$ cat src/rtl/jesd_rx_pkg.sv
// rtl/jesd_rx_pkg.sv - shared types and helpers for the JESD204B RX sync logic
// Purpose: SYNC~ state encoding plus elaboration-time arithmetic helpers.
package jesd_rx_pkg;

    typedef enum logic [1:0] {
        ST_HOLD     = 2'd0,
        ST_WAIT_CGS = 2'd1,
        ST_DATA     = 2'd2,
        ST_ERR      = 2'd3
    } sync_state_e;

    // Integer ceiling division, used for frame-to-clock conversions.
    function automatic int ceil_div(input int a, input int b);
        return (a + b - 1) / b;
    endfunction

    function automatic int max_int(input int a, input int b);
        return (a > b) ? a : b;
    endfunction

endpackage

$ cat src/rtl/jesd_sync_n_gen.sv
// rtl/jesd_sync_n_gen.sv - JESD204B RX SYNC~ driver
// Purpose: holds SYNC~ low until all enabled lanes achieve CGS, releases it,
//          re-asserts it for resync requests or as exact-width error pulses.
// Ports:
//   clk_i           character clock
//   rst_ni          asynchronous active-low reset
//   enable_i        0 keeps the link in sync request
//   lane_en_i       lane mask, disabled lanes ignored
//   lane_cgs_done_i per-lane CGS achieved
//   err_report_i    1-cycle error report pulse
//   resync_req_i    1-cycle resync request pulse
//   sync_n_o        SYNC~ to the transmitter
//   link_up_o       link in data or error-pulse phase
//   sync_release_o  1-cycle pulse on the SYNC~ release
//   state_o         current FSM state
//   err_pulse_cnt_o saturating count of error pulses emitted
module jesd_sync_n_gen
    import jesd_rx_pkg::*;
#(
    parameter int NUM_LANES      = 4,
    parameter int F              = 2,
    parameter int OCTETS_PER_CLK = 4,
    parameter int ERR_CNT_W      = 16
) (
    input  logic                 clk_i,
    input  logic                 rst_ni,
    input  logic                 enable_i,
    input  logic [NUM_LANES-1:0] lane_en_i,
    input  logic [NUM_LANES-1:0] lane_cgs_done_i,
    input  logic                 err_report_i,
    input  logic                 resync_req_i,
    output logic                 sync_n_o,
    output logic                 link_up_o,
    output logic                 sync_release_o,
    output logic [1:0]           state_o,
    output logic [ERR_CNT_W-1:0] err_pulse_cnt_o
);

    localparam int ERR_CYCLES    = max_int(ceil_div(2 * F, OCTETS_PER_CLK), 1);
    localparam int RESYNC_CYCLES = max_int(ceil_div(5 * F + 9, OCTETS_PER_CLK), 1);
    localparam int CNT_W         = $clog2(max_int(RESYNC_CYCLES, ERR_CYCLES) + 1);

    // The counter holds the number of cycles already completed in the current
    // state, so the final cycle is the one where it equals the length minus one.
    localparam logic [CNT_W-1:0] HOLD_LAST = CNT_W'(RESYNC_CYCLES - 1);
    localparam logic [CNT_W-1:0] ERR_LAST  = CNT_W'(ERR_CYCLES - 1);

    sync_state_e      state;
    logic [CNT_W-1:0] dur_cnt;
    logic             gap;
    logic             pending;

    logic all_cgs;
    logic drop_link;
    logic hold_last;
    logic err_last;

    assign all_cgs   = (&(lane_cgs_done_i | ~lane_en_i)) && (lane_en_i != '0);
    // Any of these takes the link down, and they outrank error reporting.
    assign drop_link = resync_req_i || !all_cgs || !enable_i;
    assign hold_last = (dur_cnt >= HOLD_LAST);
    assign err_last  = (dur_cnt >= ERR_LAST);

    assign state_o = state;

    always_ff @(posedge clk_i or negedge rst_ni) begin
        if (!rst_ni) begin
            state           <= ST_HOLD;
            dur_cnt         <= '0;
            gap             <= 1'b0;
            pending         <= 1'b0;
            sync_n_o        <= 1'b0;
            link_up_o       <= 1'b0;
            sync_release_o  <= 1'b0;
            err_pulse_cnt_o <= '0;
        end else begin
            sync_release_o <= 1'b0;
            case (state)
                ST_HOLD: begin
                    if (resync_req_i) begin
                        dur_cnt <= '0;
                    end else if (hold_last) begin
                        // Hold satisfied; wait here for enable if it is low.
                        if (enable_i) begin
                            state   <= ST_WAIT_CGS;
                            dur_cnt <= '0;
                        end
                    end else begin
                        dur_cnt <= dur_cnt + 1'b1;
                    end
                end

                ST_WAIT_CGS: begin
                    if (all_cgs && enable_i) begin
                        state          <= ST_DATA;
                        sync_n_o       <= 1'b1;
                        link_up_o      <= 1'b1;
                        sync_release_o <= 1'b1;
                        gap            <= 1'b0;
                    end
                end

                ST_DATA: begin
                    if (drop_link) begin
                        state     <= ST_HOLD;
                        dur_cnt   <= '0;
                        gap       <= 1'b0;
                        pending   <= 1'b0;
                        sync_n_o  <= 1'b0;
                        link_up_o <= 1'b0;
                    end else if ((err_report_i || pending) && !gap) begin
                        // A new report arriving together with a pending one
                        // is coalesced into this single pulse.
                        state    <= ST_ERR;
                        dur_cnt  <= '0;
                        pending  <= 1'b0;
                        sync_n_o <= 1'b0;
                        if (!(&err_pulse_cnt_o)) begin
                            err_pulse_cnt_o <= err_pulse_cnt_o + 1'b1;
                        end
                    end else begin
                        if (err_report_i) begin
                            pending <= 1'b1;
                        end
                        gap <= 1'b0;
                    end
                end

                ST_ERR: begin
                    if (drop_link) begin
                        state     <= ST_HOLD;
                        dur_cnt   <= '0;
                        gap       <= 1'b0;
                        pending   <= 1'b0;
                        sync_n_o  <= 1'b0;
                        link_up_o <= 1'b0;
                    end else begin
                        if (err_report_i) begin
                            pending <= 1'b1;
                        end
                        if (err_last) begin
                            // The first data cycle after a pulse is a forced
                            // high gap so the TX sees two distinct edges.
                            state    <= ST_DATA;
                            dur_cnt  <= '0;
                            gap      <= 1'b1;
                            sync_n_o <= 1'b1;
                        end else begin
                            dur_cnt <= dur_cnt + 1'b1;
                        end
                    end
                end

                default: begin
                    state <= ST_HOLD;
                end
            endcase
        end
    end

endmodule
$ cat config.mk
export PLATFORM = asap7
export DESIGN_NAME = jesd_sync_n_gen
export DESIGN_NICKNAME = d
export VERILOG_FILES = /design/src/rtl/jesd_rx_pkg.sv /design/src/rtl/jesd_sync_n_gen.sv
export SDC_FILE = /design/constraint.sdc
export NUM_CORES = 1
export LEC_CHECK = 0
export BUFFER_PORTS_ARGS = -buffer_cell BUFx4_ASAP7_75t_R
export CAP_MARGIN = 30
export CORE_MARGIN = 1
export CORE_UTILIZATION = 55
export CORNER = TC
export DETAILED_ROUTE_END_ITERATION = 6
export PLACE_DENSITY = 0.9
export SLEW_MARGIN = 5
export SYNTH_ARGS = -nofsm -noshare
export SYNTH_HDL_FRONTEND = slang
export SYNTH_SLANG_ARGS = --single-unit
export TNS_END_PERCENT = 1
$ cat constraint.sdc
# times in ps, capacitances in fF
create_clock -name clk_i -period 370 [get_ports clk_i]
set_input_delay 37 -clock clk_i [delete_from_list [all_inputs] [get_ports clk_i]]
set_output_delay 37 -clock clk_i [all_outputs]
set_load 0.5 [all_outputs]
# [Yosys cells after proc, flatten, opt, wreduce, memory -nomap -nowiden]
# Cells that the tools add are included.
# Widths: inputs -> output; s select.
[op_classes] addsub=2 mul=0 div_mod_pow=0 magnitude_cmp=1 eq_ne=11 shift=0 n_mux=32 bitwise=4 n_reduce_logical=24
[ops] op="$add 16x1->16 const B" n=1
[ops] op="$reduce_and 16->1" n=1
[ops] op="$mux 3" n=5
[ops] op="$mux 1" n=14
[ops] op="$mux 2" n=7
[ops] op="$reduce_and 3->1" n=4
[ops] op="$pmux 3 s3" n=1
[ops] op="$ne 2x2->1 const B" n=4
[ops] op="$pmux 2 s4" n=1
[ops] op="$reduce_and 4->1" n=2
[ops] op="$ne 3x3->1 const B" n=2
[ops] op="$pmux 1 s3" n=2
[ops] op="$reduce_bool 3->1" n=2
[ops] op="$reduce_and 5->1" n=1
[ops] op="$eq 2x2->1 const B" n=2
[ops] op="$ne 4x4->1 const B" n=1
[ops] op="$not 4->4" n=1
[ops] op="$or 4x4->4" n=1
[ops] op="$pmux 1 s2" n=2
[ops] op="$reduce_bool 2->1" n=2
[ops] op="$reduce_bool 4->1" n=1
[ops] op="$add 3x1->3 const B" n=1
[ops] op="$ge 3x3->1 const B" n=1
[ops] op="$logic_and 1x1->1" n=3
[ops] op="other kinds (7)" n=12
[totals] regBits=26 latchBits=0 ram_bits=0 mem_bits_ro=0 inputBits=13 output_inout_bits=21 elab_cells=82 mem_count=0

# [Logic depth before layout (Yosys ltp)]
# Gate-level depths: netlist (run 1).
[depth] ltp_word=9 depth_mapped=7 ltp_nobuf=5

# [Worst setup path after synthesis (run 1)]
# No wires, ideal clock.
[synth_path] path_type="register -> register" start="register err_pulse_cnt_o[1]" end="register err_pulse_cnt_o[11]" setup_time_ps=24.5 arrival_ps=278.9 required_ps=345.5 slack_ps=66.6 stages_incl_launch_ff=6 n_path_buf=0 period_less_slack_ps=303.4 path_cell_list="DFFASRHQNx1 > OR5x1 > OR5x1 > OR3x2 > OR4x1 > XNOR2x1"
[synth_between] elab_chain_len=3 word_cells_on_any_way=4 cone_classes="1 x add/sub; 1 x bitwise; 2 x reduce/logical"
[synth_rtl] item="start, declared" line_no="jesd_sync_n_gen.sv:36" rtl="output logic [ERR_CNT_W-1:0] err_pulse_cnt_o"
[synth_rtl] item="start signal, assigned" line_no="jesd_sync_n_gen.sv:119" rtl="err_pulse_cnt_o <= err_pulse_cnt_o + 1'b1;"
[synth_rtl] item="branches (longest 3 deep; another with $add 16x1->16)"
# Parallel ways; which one is timed is not known.
# A chain may end at the register's enable or synchronous reset.

# [Worst setup path in the final report (run 1)]
[layout_path] start="register err_pulse_cnt_o[1]" end="register err_pulse_cnt_o[2]"
# The elaborated chain is that of the path after synthesis.

==> flow_summary.ini, run 1 <==
[detailed_routing]
drcViolationCount = 0
drt-initial-drc-count = 24
via_count = 1567
firstDrtPassIters = 2
drt-wirelength-per-cell_um = 1.37
vias_per_cell = 5.96
wl_um = 359
antenna_left = 0

[power]
fin_total_pwr_uw = 212
leakagePower_nw = 22.2
powerDensity_mw_per_mm2 = 7620
ir_drop_mv = 2.91

[timing]
relSlewSlack = 0.761
min_period_ps = 321
finalMaxSlewViolations = 0
setup_violations = 0
fin_crit_sh = 0.867
fin_tns_setup_ps = 0
fin_skew_ps = 5.59
hold_viol = 0
clock.fmax_mhz = 3120
worst_slew_pin_slew_ps = 76.6
rsz0062_at_grt = no

[cts]
htree_levels = 1
cts_buffers = 3
clk_pin_slew_ps = 43
root_buffer = BUFx2
cts.repair.resized = 0
cts_tree = built
clkSinkCount = 26
clk_path_buf_depth = 2
clkLatencyLatePin_ps = 50

[placement]
hpwl_um = 298
place.port_buffers = 33
dpl.cell_count = 258
gp_congestion = 0.469

[logic_synthesis]
ys_top_cells_by_area = DFFASRHQNx1 (45%), INVx1 (7.6%), XNOR2x2 (5.2%), OR3x1 (4.8%), XNOR2x1 (4.0%)
synth_fa_ha_area_frac = 0
synth_commonest_cells = INVx1 (38), DFFASRHQNx1 (26), OR3x1 (12), NOR2x1 (8)
synth_xor_area_frac = 0.0918
yosysTopAreaCell = DFFASRHQNx1
synth_warnings = 1
syn-instance-count = 157
syn-cell-area_um2 = 21.8
synth_comb_area_leader = simple AND/OR/NAND/NOR gates
postSynthAreaPerCell_um2 = 0.139
seq_area_frac_synth = 0.453
yosysMostFrequentCell = INVx1
ys_dominant_reg_cell = DFFASRHQNx1
yosysTopAreaCellShare = 0.453
synthSimpleGateAreaFrac = 0.216
async_flop_share = 1.00
synth_compound_area_frac = 0.143
synth_seq_cells = 26
synth_cell_types = 32

[finish]
fill_cells = 221
layout-drive-gt1-share = 0.272
area_growth_syn_to_layout_pct = 27.7
n_antenna_cell = 0
final_nets = 231
final_util = 0.715
stdcell_count = 263

[setup_path]
crit_fanout = 9
cp-end-kind = flip-flop
worstPathArrival_ps = 360
start_kind = flip-flop
worstPathRequired_ps = 409
path_class = reg2reg

[global_route]
grt_overflow = 0
track_usage = 0.0693
grt_pass1_vias = 1509
grt_pass1_wl_um = 624
grt_max_degree = 27

[run_status]
outcome = finished, final reports clean

[floorplanning]
die_h_um = 8.29
start_util = 0.560
core_um2 = 38.9
rows = 23
top_level_ports = 34
dieArea_um2 = 68.7
chipWidth_um = 8.29

[hold_path]
hp-class = in2async

[flow_run]
max_cap_violations = 0
## cells in the final DEF (no fill, tap or decap), types with 2 or more instances in the layout
cell | Yosys | layout
AND2x2 | 2 | 2
AND3x1 | 6 | 6
AND4x1 | 7 | 7
AND5x1 | 4 | 4
AO21x1 | 5 | 5
AOI21x1 | 6 | 6
BUFx2 | 2 | 4
BUFx4 | 0 | 33
DFFASRHQNx1 | 26 | 26
INVx1 | 38 | 38
NOR2x1 | 8 | 8
OA211x2 | 2 | 2
OA21x2 | 3 | 3
OAI21x1 | 3 | 3
OR3x1 | 12 | 12
OR4x1 | 3 | 3
OR5x1 | 2 | 2
OR5x2 | 2 | 2
TIEHIx1 | 1 | 26
XNOR2x1 | 5 | 5
XNOR2x2 | 7 | 7
## sequential cells by signal, summed over array words and instances, names as in the netlist
name             cells
pending              1
dur_cnt              3
err_pulse_cnt_o     16
sync_n_o             1
link_up_o            1
sync_release_o       1
gap                  1
state_o              2
## metrics by stage
stage | instance area [um^2] | setup slack [ps] | hold slack [ps]
6_report | 27.8 | 49.4 | 4.97
3_3_place_gp | 27.3 | 57.9 | 51.1
4_1_cts | 27.8 | 50.0 | 4.25
5_1_grt | 27.8 | 42.1 | 2.38
3_5_place_dp | 27.3 | 54.0 | 51.2
2_1_floorplan | 22.9 | 66.6 | 15.8
## power breakdown
part	internal [mW]	switching, mW
Sequential	0.0822	0.0109
Clock	0.0175	0.0236
Combinational	0.0405	0.0373
Total	0.140	0.0718
## critical path, cell delays in order (launching register included)
cell and delay (ps):
DFFASRHQNx1 81, OR5x1 56, OR5x1 60, OR3x1 54
AND4x1 29, XNOR2x2 28
## timing repair
| action | 4_1_cts | 5_1_grt |
|---|---|---|
| hold endpoints to repair | 26 | 0 |
| setup buffers | 0 | 0 |
| hold buffers | 1 | 0 |
## layer usage
layer,track usage,vias up,wire (um)
M3,0.148,97,183
M7,0,-,0
M6,0,0,0
M2,0.142,839,124
M4,0.0256,15,39
M1,-,616,-
M5,0.0237,0,11
## worst paths after layout
kind                                startpoint             endpoint  slack [ps]  cells after the start
min in group clk_i                err_report_i              pending          10                      3
min reg2reg                err_pulse_cnt_o[15]  err_pulse_cnt_o[15]          63                      1
max in group asynchronous               rst_ni           state_o[0]         343                      2
max reg2reg                 err_pulse_cnt_o[1]   err_pulse_cnt_o[2]          49                      5
min                                     rst_ni  err_pulse_cnt_o[15]           5                      2
max                         err_pulse_cnt_o[1]   err_pulse_cnt_o[2]          49                      5
## area by class of cell
type,instances,area (um^2),area share
Sequential cell,26,9.86,0.354
Tie cell,26,1.14,0.0409
Clock buffer,4,0.394,0.0142
Timing Repair Buffer,35,3.53,0.127
Inverter,39,1.72,0.0619
Tap cell,46,1.34,0.0482
Multi-Input combinational cell,87,9.83,0.353
## logic make-up (layout without fill, tap and decap cells)
group | after synthesis | count (layout)
AND/OR/NAND/NOR | 49 | 49
other | 1 | 26
buffers and inverters | 43 | 78
flip-flops | 26 | 26
AO/OA/AOI/OAI | 26 | 26
XOR/XNOR | 12 | 12
No activity file was read; power rests on OpenSTA's default activity.
==> run 2: changes to the inputs <==
--- a/config.mk
+++ b/config.mk
@@ -5,10 +5,11 @@
 export SDC_FILE = /design/constraint.sdc
 export NUM_CORES = 1
 export LEC_CHECK = 0
+export ABC_AREA = 1
 export BUFFER_PORTS_ARGS = -buffer_cell BUFx4_ASAP7_75t_R
 export CAP_MARGIN = 30
 export CORE_MARGIN = 1
-export CORE_UTILIZATION = 55
+export CORE_UTILIZATION = 57
 export CORNER = TC
 export DETAILED_ROUTE_END_ITERATION = 6
 export PLACE_DENSITY = 0.9
==> run 2 against run 1 <==
Against the previous run: final cell count grew 16%; hold slack lost 0.72 ps; sequential share of layout area shrank 5.6 points; synthesized cell count grew 25%; critical endpoint is now err_pulse_cnt_o[12]; largest cell class is now multi-input combinational cells.
==> flow_summary.ini, run 2 <==
[run_status]
outcome = finished, final reports clean

[detailed_routing]
via_count = 1783
drcViolationCount = 0
firstDrtPassIters = 2
vias_per_cell = 5.83
wl_um = 437
drt-wirelength-per-cell_um = 1.43
drt-initial-drc-count = 15
antenna_left = 0

[logic_synthesis]
ys_dominant_reg_cell = DFFASRHQNx1
ys_top_cells_by_area = DFFASRHQNx1 (36%), OAI21x1 (16%), XOR2x2 (5.3%), NAND2x1 (5.1%), INVx1 (4.8%)
syn-instance-count = 197
synth_cell_types = 31
synth_commonest_cells = OAI21x1 (38), INVx1 (30), DFFASRHQNx1 (26), NAND2x1 (16), NOR2x1 (14)
postSynthAreaPerCell_um2 = 0.139
seq_area_frac_synth = 0.361
yosysTopAreaCell = DFFASRHQNx1
synth_warnings = 1
async_flop_share = 1.00
yosysMostFrequentCell = OAI21x1
yosysTopAreaCellShare = 0.361
synth_seq_cells = 26
syn-cell-area_um2 = 27.3

[finish]
area_growth_syn_to_layout_pct = 20.8
layout-drive-gt1-share = 0.309
final_common_cell = OAI21x1
n_antenna_cell = 0
regMostFlops = err_pulse_cnt_o
final_nets = 271
largest_register_ffs = 16
ff_latch_area_um2 = 9.86
multi_input_area_um2 = 14.9
final_cell_mix = OAI21x1 (38), BUFx4 (33), INVx1 (30), DFFASRHQNx1 (26), TIEHIx1 (26)
fill_cells = 256

[power]
clkPwrFrac = 0.139
p_sw_uw = 96.0
combPwrFrac = 0.488
leakagePower_nw = 26.1
swShare = 0.421
p_seq_frac = 0.373
powerDensity_mw_per_mm2 = 6920
ir_drop_mv = 1.90
intPower_uw = 132

[setup_path]
r2r-start = err_pulse_cnt_o[0]
worstPathRequired_ps = 400
crit_fanout = 13
path_class = reg2reg
worstPathArrival_ps = 333
crit_start = err_pulse_cnt_o[0]
start_kind = flip-flop
cp-end-kind = flip-flop

[flow_run]
max_cap_violations = 0

[timing]
setup_violations = 0
fin_skew_ps = 5.20
min_period_ps = 303
hold_viol = 0
clock.fmax_mhz = 3300
relSlewSlack = 0.686
setup_ws_ps = 67.2
finalMaxSlewViolations = 0
fin_crit_sh = 0.818
fin_tns_setup_ps = 0
worst_slew_pin_slew_ps = 100
rsz0062_at_grt = no

[cts]
cts_tree = built
cts_buffers = 3
clkSinkCount = 26
clk_path_buf_depth = 2
root_buffer = BUFx2
clk_pin_slew_ps = 41
htree_levels = 1
clkLatencyLatePin_ps = 50

[floorplanning]
rows = 25
start_util = 0.590
core_um2 = 46.3
chipWidth_um = 8.92
top_level_ports = 34
dieArea_um2 = 79.6
die_h_um = 8.92

[placement]
place.port_buffers = 33
gp_congestion = 0.513
place_ws_ps = 72.0
hpwl_um = 356

[global_route]
grt_max_degree = 27
track_usage = 0.0744
grt_overflow = 0
grt_pass1_vias = 1801
grt_pass1_wl_um = 754

[hold_path]
hp-class = in2async
[run 2: layout make-up]
cell class                      instances  share of cell area
Inverter                               38              0.0566
Sequential cell                        26               0.299
Timing Repair Buffer                   35               0.107
Tie cell                               26              0.0345
Tap cell                               50              0.0442
Clock buffer                            3             0.00663
Multi-Input combinational cell        128               0.452
[run 2: metrics by stage]
step / std cells / utilization / power, mW / hold slack [ps] / cell area, um^2
after floorplan: 222 / - / 0.172 / 15.8 / 28.4
after detailed placement: 302 / 0.706 / 0.199 / 51.2 / 32.7
after global routing: 306 / 0.712 / 0.238 / 4.34 / 33.0
final: 306 / 0.712 / 0.228 / 4.25 / 33.0
after global placement: 302 / 0.706 / 0.198 / 51.2 / 32.7
after CTS: 306 / 0.712 / 0.230 / 4.81 / 33.0
[run 2: cells by family (layout without fill, tap and decap cells)]
family          count (synthesis)  count (layout)  share of synthesized area
compound gates                 54              54                      0.222
xor+xnor                       10              10                     0.0587
buf+inv                        42              76                     0.0913
flops                          26              26                      0.361
other cells                     1              26                    0.00160
simple gates                   64              64                      0.266
[run 2: power by group through the flow]
stage          sequential (mW)  combinational [mW]  clock (mW)
5_1_grt                 0.0862               0.118      0.0342
3_5_place_dp            0.0873               0.111           0
3_3_place_gp            0.0869               0.111           0
4_1_cts                 0.0853               0.112      0.0324
2_1_floorplan           0.0826              0.0898           0
6_report                0.0851               0.111      0.0317
[run 2: what timing repair did]
item                                   CTS  global route
endpoints found under the hold margin   26             0
resized for setup                        0             0
setup buffers                            0             0
hold buffers                             1             0
[run 2: worst paths after layout]
path,end,slack (ps),depth (start not counted)
worst max-delay path,err_pulse_cnt_o[12],67,8
worst min-delay path,err_pulse_cnt_o[5],4,2
worst max register to register,err_pulse_cnt_o[12],67,8
worst min register to register,link_up_o,63,3
max in group asynchronous,err_pulse_cnt_o[9],342,2
min in group clk_i,pending,29,3
[run 2: layer usage]
| metal | vias to the layer above | wire (um) | track usage |
|---|---|---|---|
| M7 | - | 0 | 0 |
| M6 | 0 | 0 | 0 |
| M5 | 0 | 12 | 0.0225 |
| M4 | 20 | 42 | 0.0289 |
| M3 | 84 | 235 | 0.166 |
| M2 | 959 | 145 | 0.141 |
| M1 | 720 | - | - |
[run 2: critical path: stages, from the launching register on]
cell and delay [ps]:
DFFASRHQNx1 90, NOR2x2 27, NAND2x2 22, NOR2x2 20, NAND3x2 29, NOR2x2 22, NAND2x2 19, NAND2x2 31
OAI21x1 20
==> run 3: changes to the inputs <==
==> constraint.sdc (replaced) <==
# times in ps, capacitances in fF
create_clock -name clk_i -period 300 [get_ports clk_i]
set_input_delay 30 -clock clk_i [delete_from_list [all_inputs] [get_ports clk_i]]
set_output_delay 30 -clock clk_i [all_outputs]
set_load 0.5 [all_outputs]
==> run 3 against run 2 <==
Against the previous run: hold slack better by 16 ps; die area is the same; sequential share of layout area fell by 0.68 points; maximum frequency up 4.2%; register-to-register slack worse by 58 ps; critical endpoint is now err_pulse_cnt_o[3].
==> flow_summary.ini, run 3 (synthesis results as in run 2) <==
[run_status]
outcome = finished, final reports clean

[detailed_routing]
routed.top_layer = M5
antenna_left = 0
m2_length_um = 150
m4WireLength_um = 40
drt-initial-drc-count = 44
dr_wl_m3_um = 247
drt-wirelength-per-cell_um = 1.44
firstDrtPassIters = 3
drcViolationCount = 0
via_count = 1827
wl_um = 451
vias_per_cell = 5.82

[timing]
finalMaxSlewViolations = 0
fin_tns_setup_ps = 0
setup_violations = 0
worst_slew_pin_slew_ps = 119
clock.fmax_mhz = 3440
rsz0062_at_grt = no
relSlewSlack = 0.629
fin_skew_ps = 4.83
fin_crit_sh = 0.969
min_period_ps = 291
hold_viol = 0

[cts]
clk_path_buf_depth = 2
cts.repair.resized = 0
postCtsSetupRepairBufs = 0
cts_hold_buf = 2
root_buffer = BUFx2
htree_levels = 1
clkLatencyLatePin_ps = 51
clkSinkCount = 26
clk_pin_slew_ps = 45
cts_buffers = 3
cts_tree = built

[global_route]
grt_overflow = 0
grt_pass1_vias = 1827
grt_max_degree = 27
grt_pass1_wl_um = 782
track_usage = 0.0756

[floorplanning]
chipWidth_um = 8.92
core_um2 = 46.3
die_h_um = 8.92
top_level_ports = 34
start_util = 0.590
dieArea_um2 = 79.6
rows = 25

[finish]
fill_cells = 261
area_growth_syn_to_layout_pct = 23.6
largest_register_ffs = 16
n_antenna_cell = 0
ff_latch_area_um2 = 9.86
final_common_cell = OAI21x1
final_cell_mix = OAI21x1 (38), BUFx4 (33), INVx1 (30), DFFASRHQNx1 (26), TIEHIx1 (26)
multi_input_area_um2 = 14.9
final_util = 0.729
regMostFlops = err_pulse_cnt_o
final_nets = 278
layout-drive-gt1-share = 0.330

[placement]
hpwl_um = 366
gp_congestion = 0.525
place.port_buffers = 33

[setup_path]
start_kind = flip-flop
worstPathArrival_ps = 323
path_class = reg2reg
cp-end-kind = flip-flop
crit_fanout = 13
worstPathRequired_ps = 332

[hold_path]
hp-class = in2reg

[power]
powerDensity_mw_per_mm2 = 8980
leakagePower_nw = 27.5
ir_drop_mv = 2.47

[flow_run]
max_cap_violations = 0
-- run 3: report_power, final --
group,internal [mW],switching (mW)
Clock,0.0216,0.0315
Sequential,0.0873,0.0154
Combinational,0.0709,0.0763
-- run 3: per-stage QoR --
stage | hold WS, ps | total power [mW] | setup slack [ps] | instances | area, um^2
floorplan | 8.84 | 0.213 | 15.4 | 222 | 28.4
global placement | 44.1 | 0.250 | 18.7 | 308 | 33.2
detailed placement | 44.4 | 0.252 | 13.0 | 308 | 33.2
CTS | 19.7 | 0.303 | 10.6 | 314 | 33.8
global route | 19.2 | 0.314 | 0.645 | 314 | 33.8
finish | 19.9 | 0.303 | 9.41 | 314 | 33.8
-- run 3: final cells by class --
class	count	area share
multi-input combinational	128	0.442
clock buffer	4	0.0117
tap	50	0.0432
timing repair buffer	42	0.122
sequential	26	0.292
tie	26	0.0337
inverter	38	0.0553
-- run 3: per-layer routing --
layer | global-route usage | up-vias
M6 | 0 | 0
M5 | 0.0165 | 0
M1 | - | 735
M3 | 0.174 | 79
M7 | 0 | -
M2 | 0.146 | 997
M4 | 0.0268 | 16
-- run 3: worst paths after layout --
| path | cells after the start | from | slack, ps | endpoint |
|---|---|---|---|---|
| max | 8 | err_pulse_cnt_o[2] | 9 | err_pulse_cnt_o[3] |
| min | 3 | err_report_i | 20 | pending |
| max reg2reg | 8 | err_pulse_cnt_o[2] | 9 | err_pulse_cnt_o[3] |
| min reg2reg | 3 | sync_n_o | 64 | sync_n_o |
| max in group asynchronous | 3 | rst_ni | 244 | dur_cnt[1] |
| min in group asynchronous | 3 | rst_ni | 23 | err_pulse_cnt_o[1] |
-- run 3: critical path, stage by stage (launching register included) --
cell and delay (ps):
DFFASRHQNx1 94, INVx8 14, NAND2x2 20, NOR2x2 20, NAND3x2 29, NOR2x2 22, NAND2x2 19, NAND2x2 31
OAI21x1 20
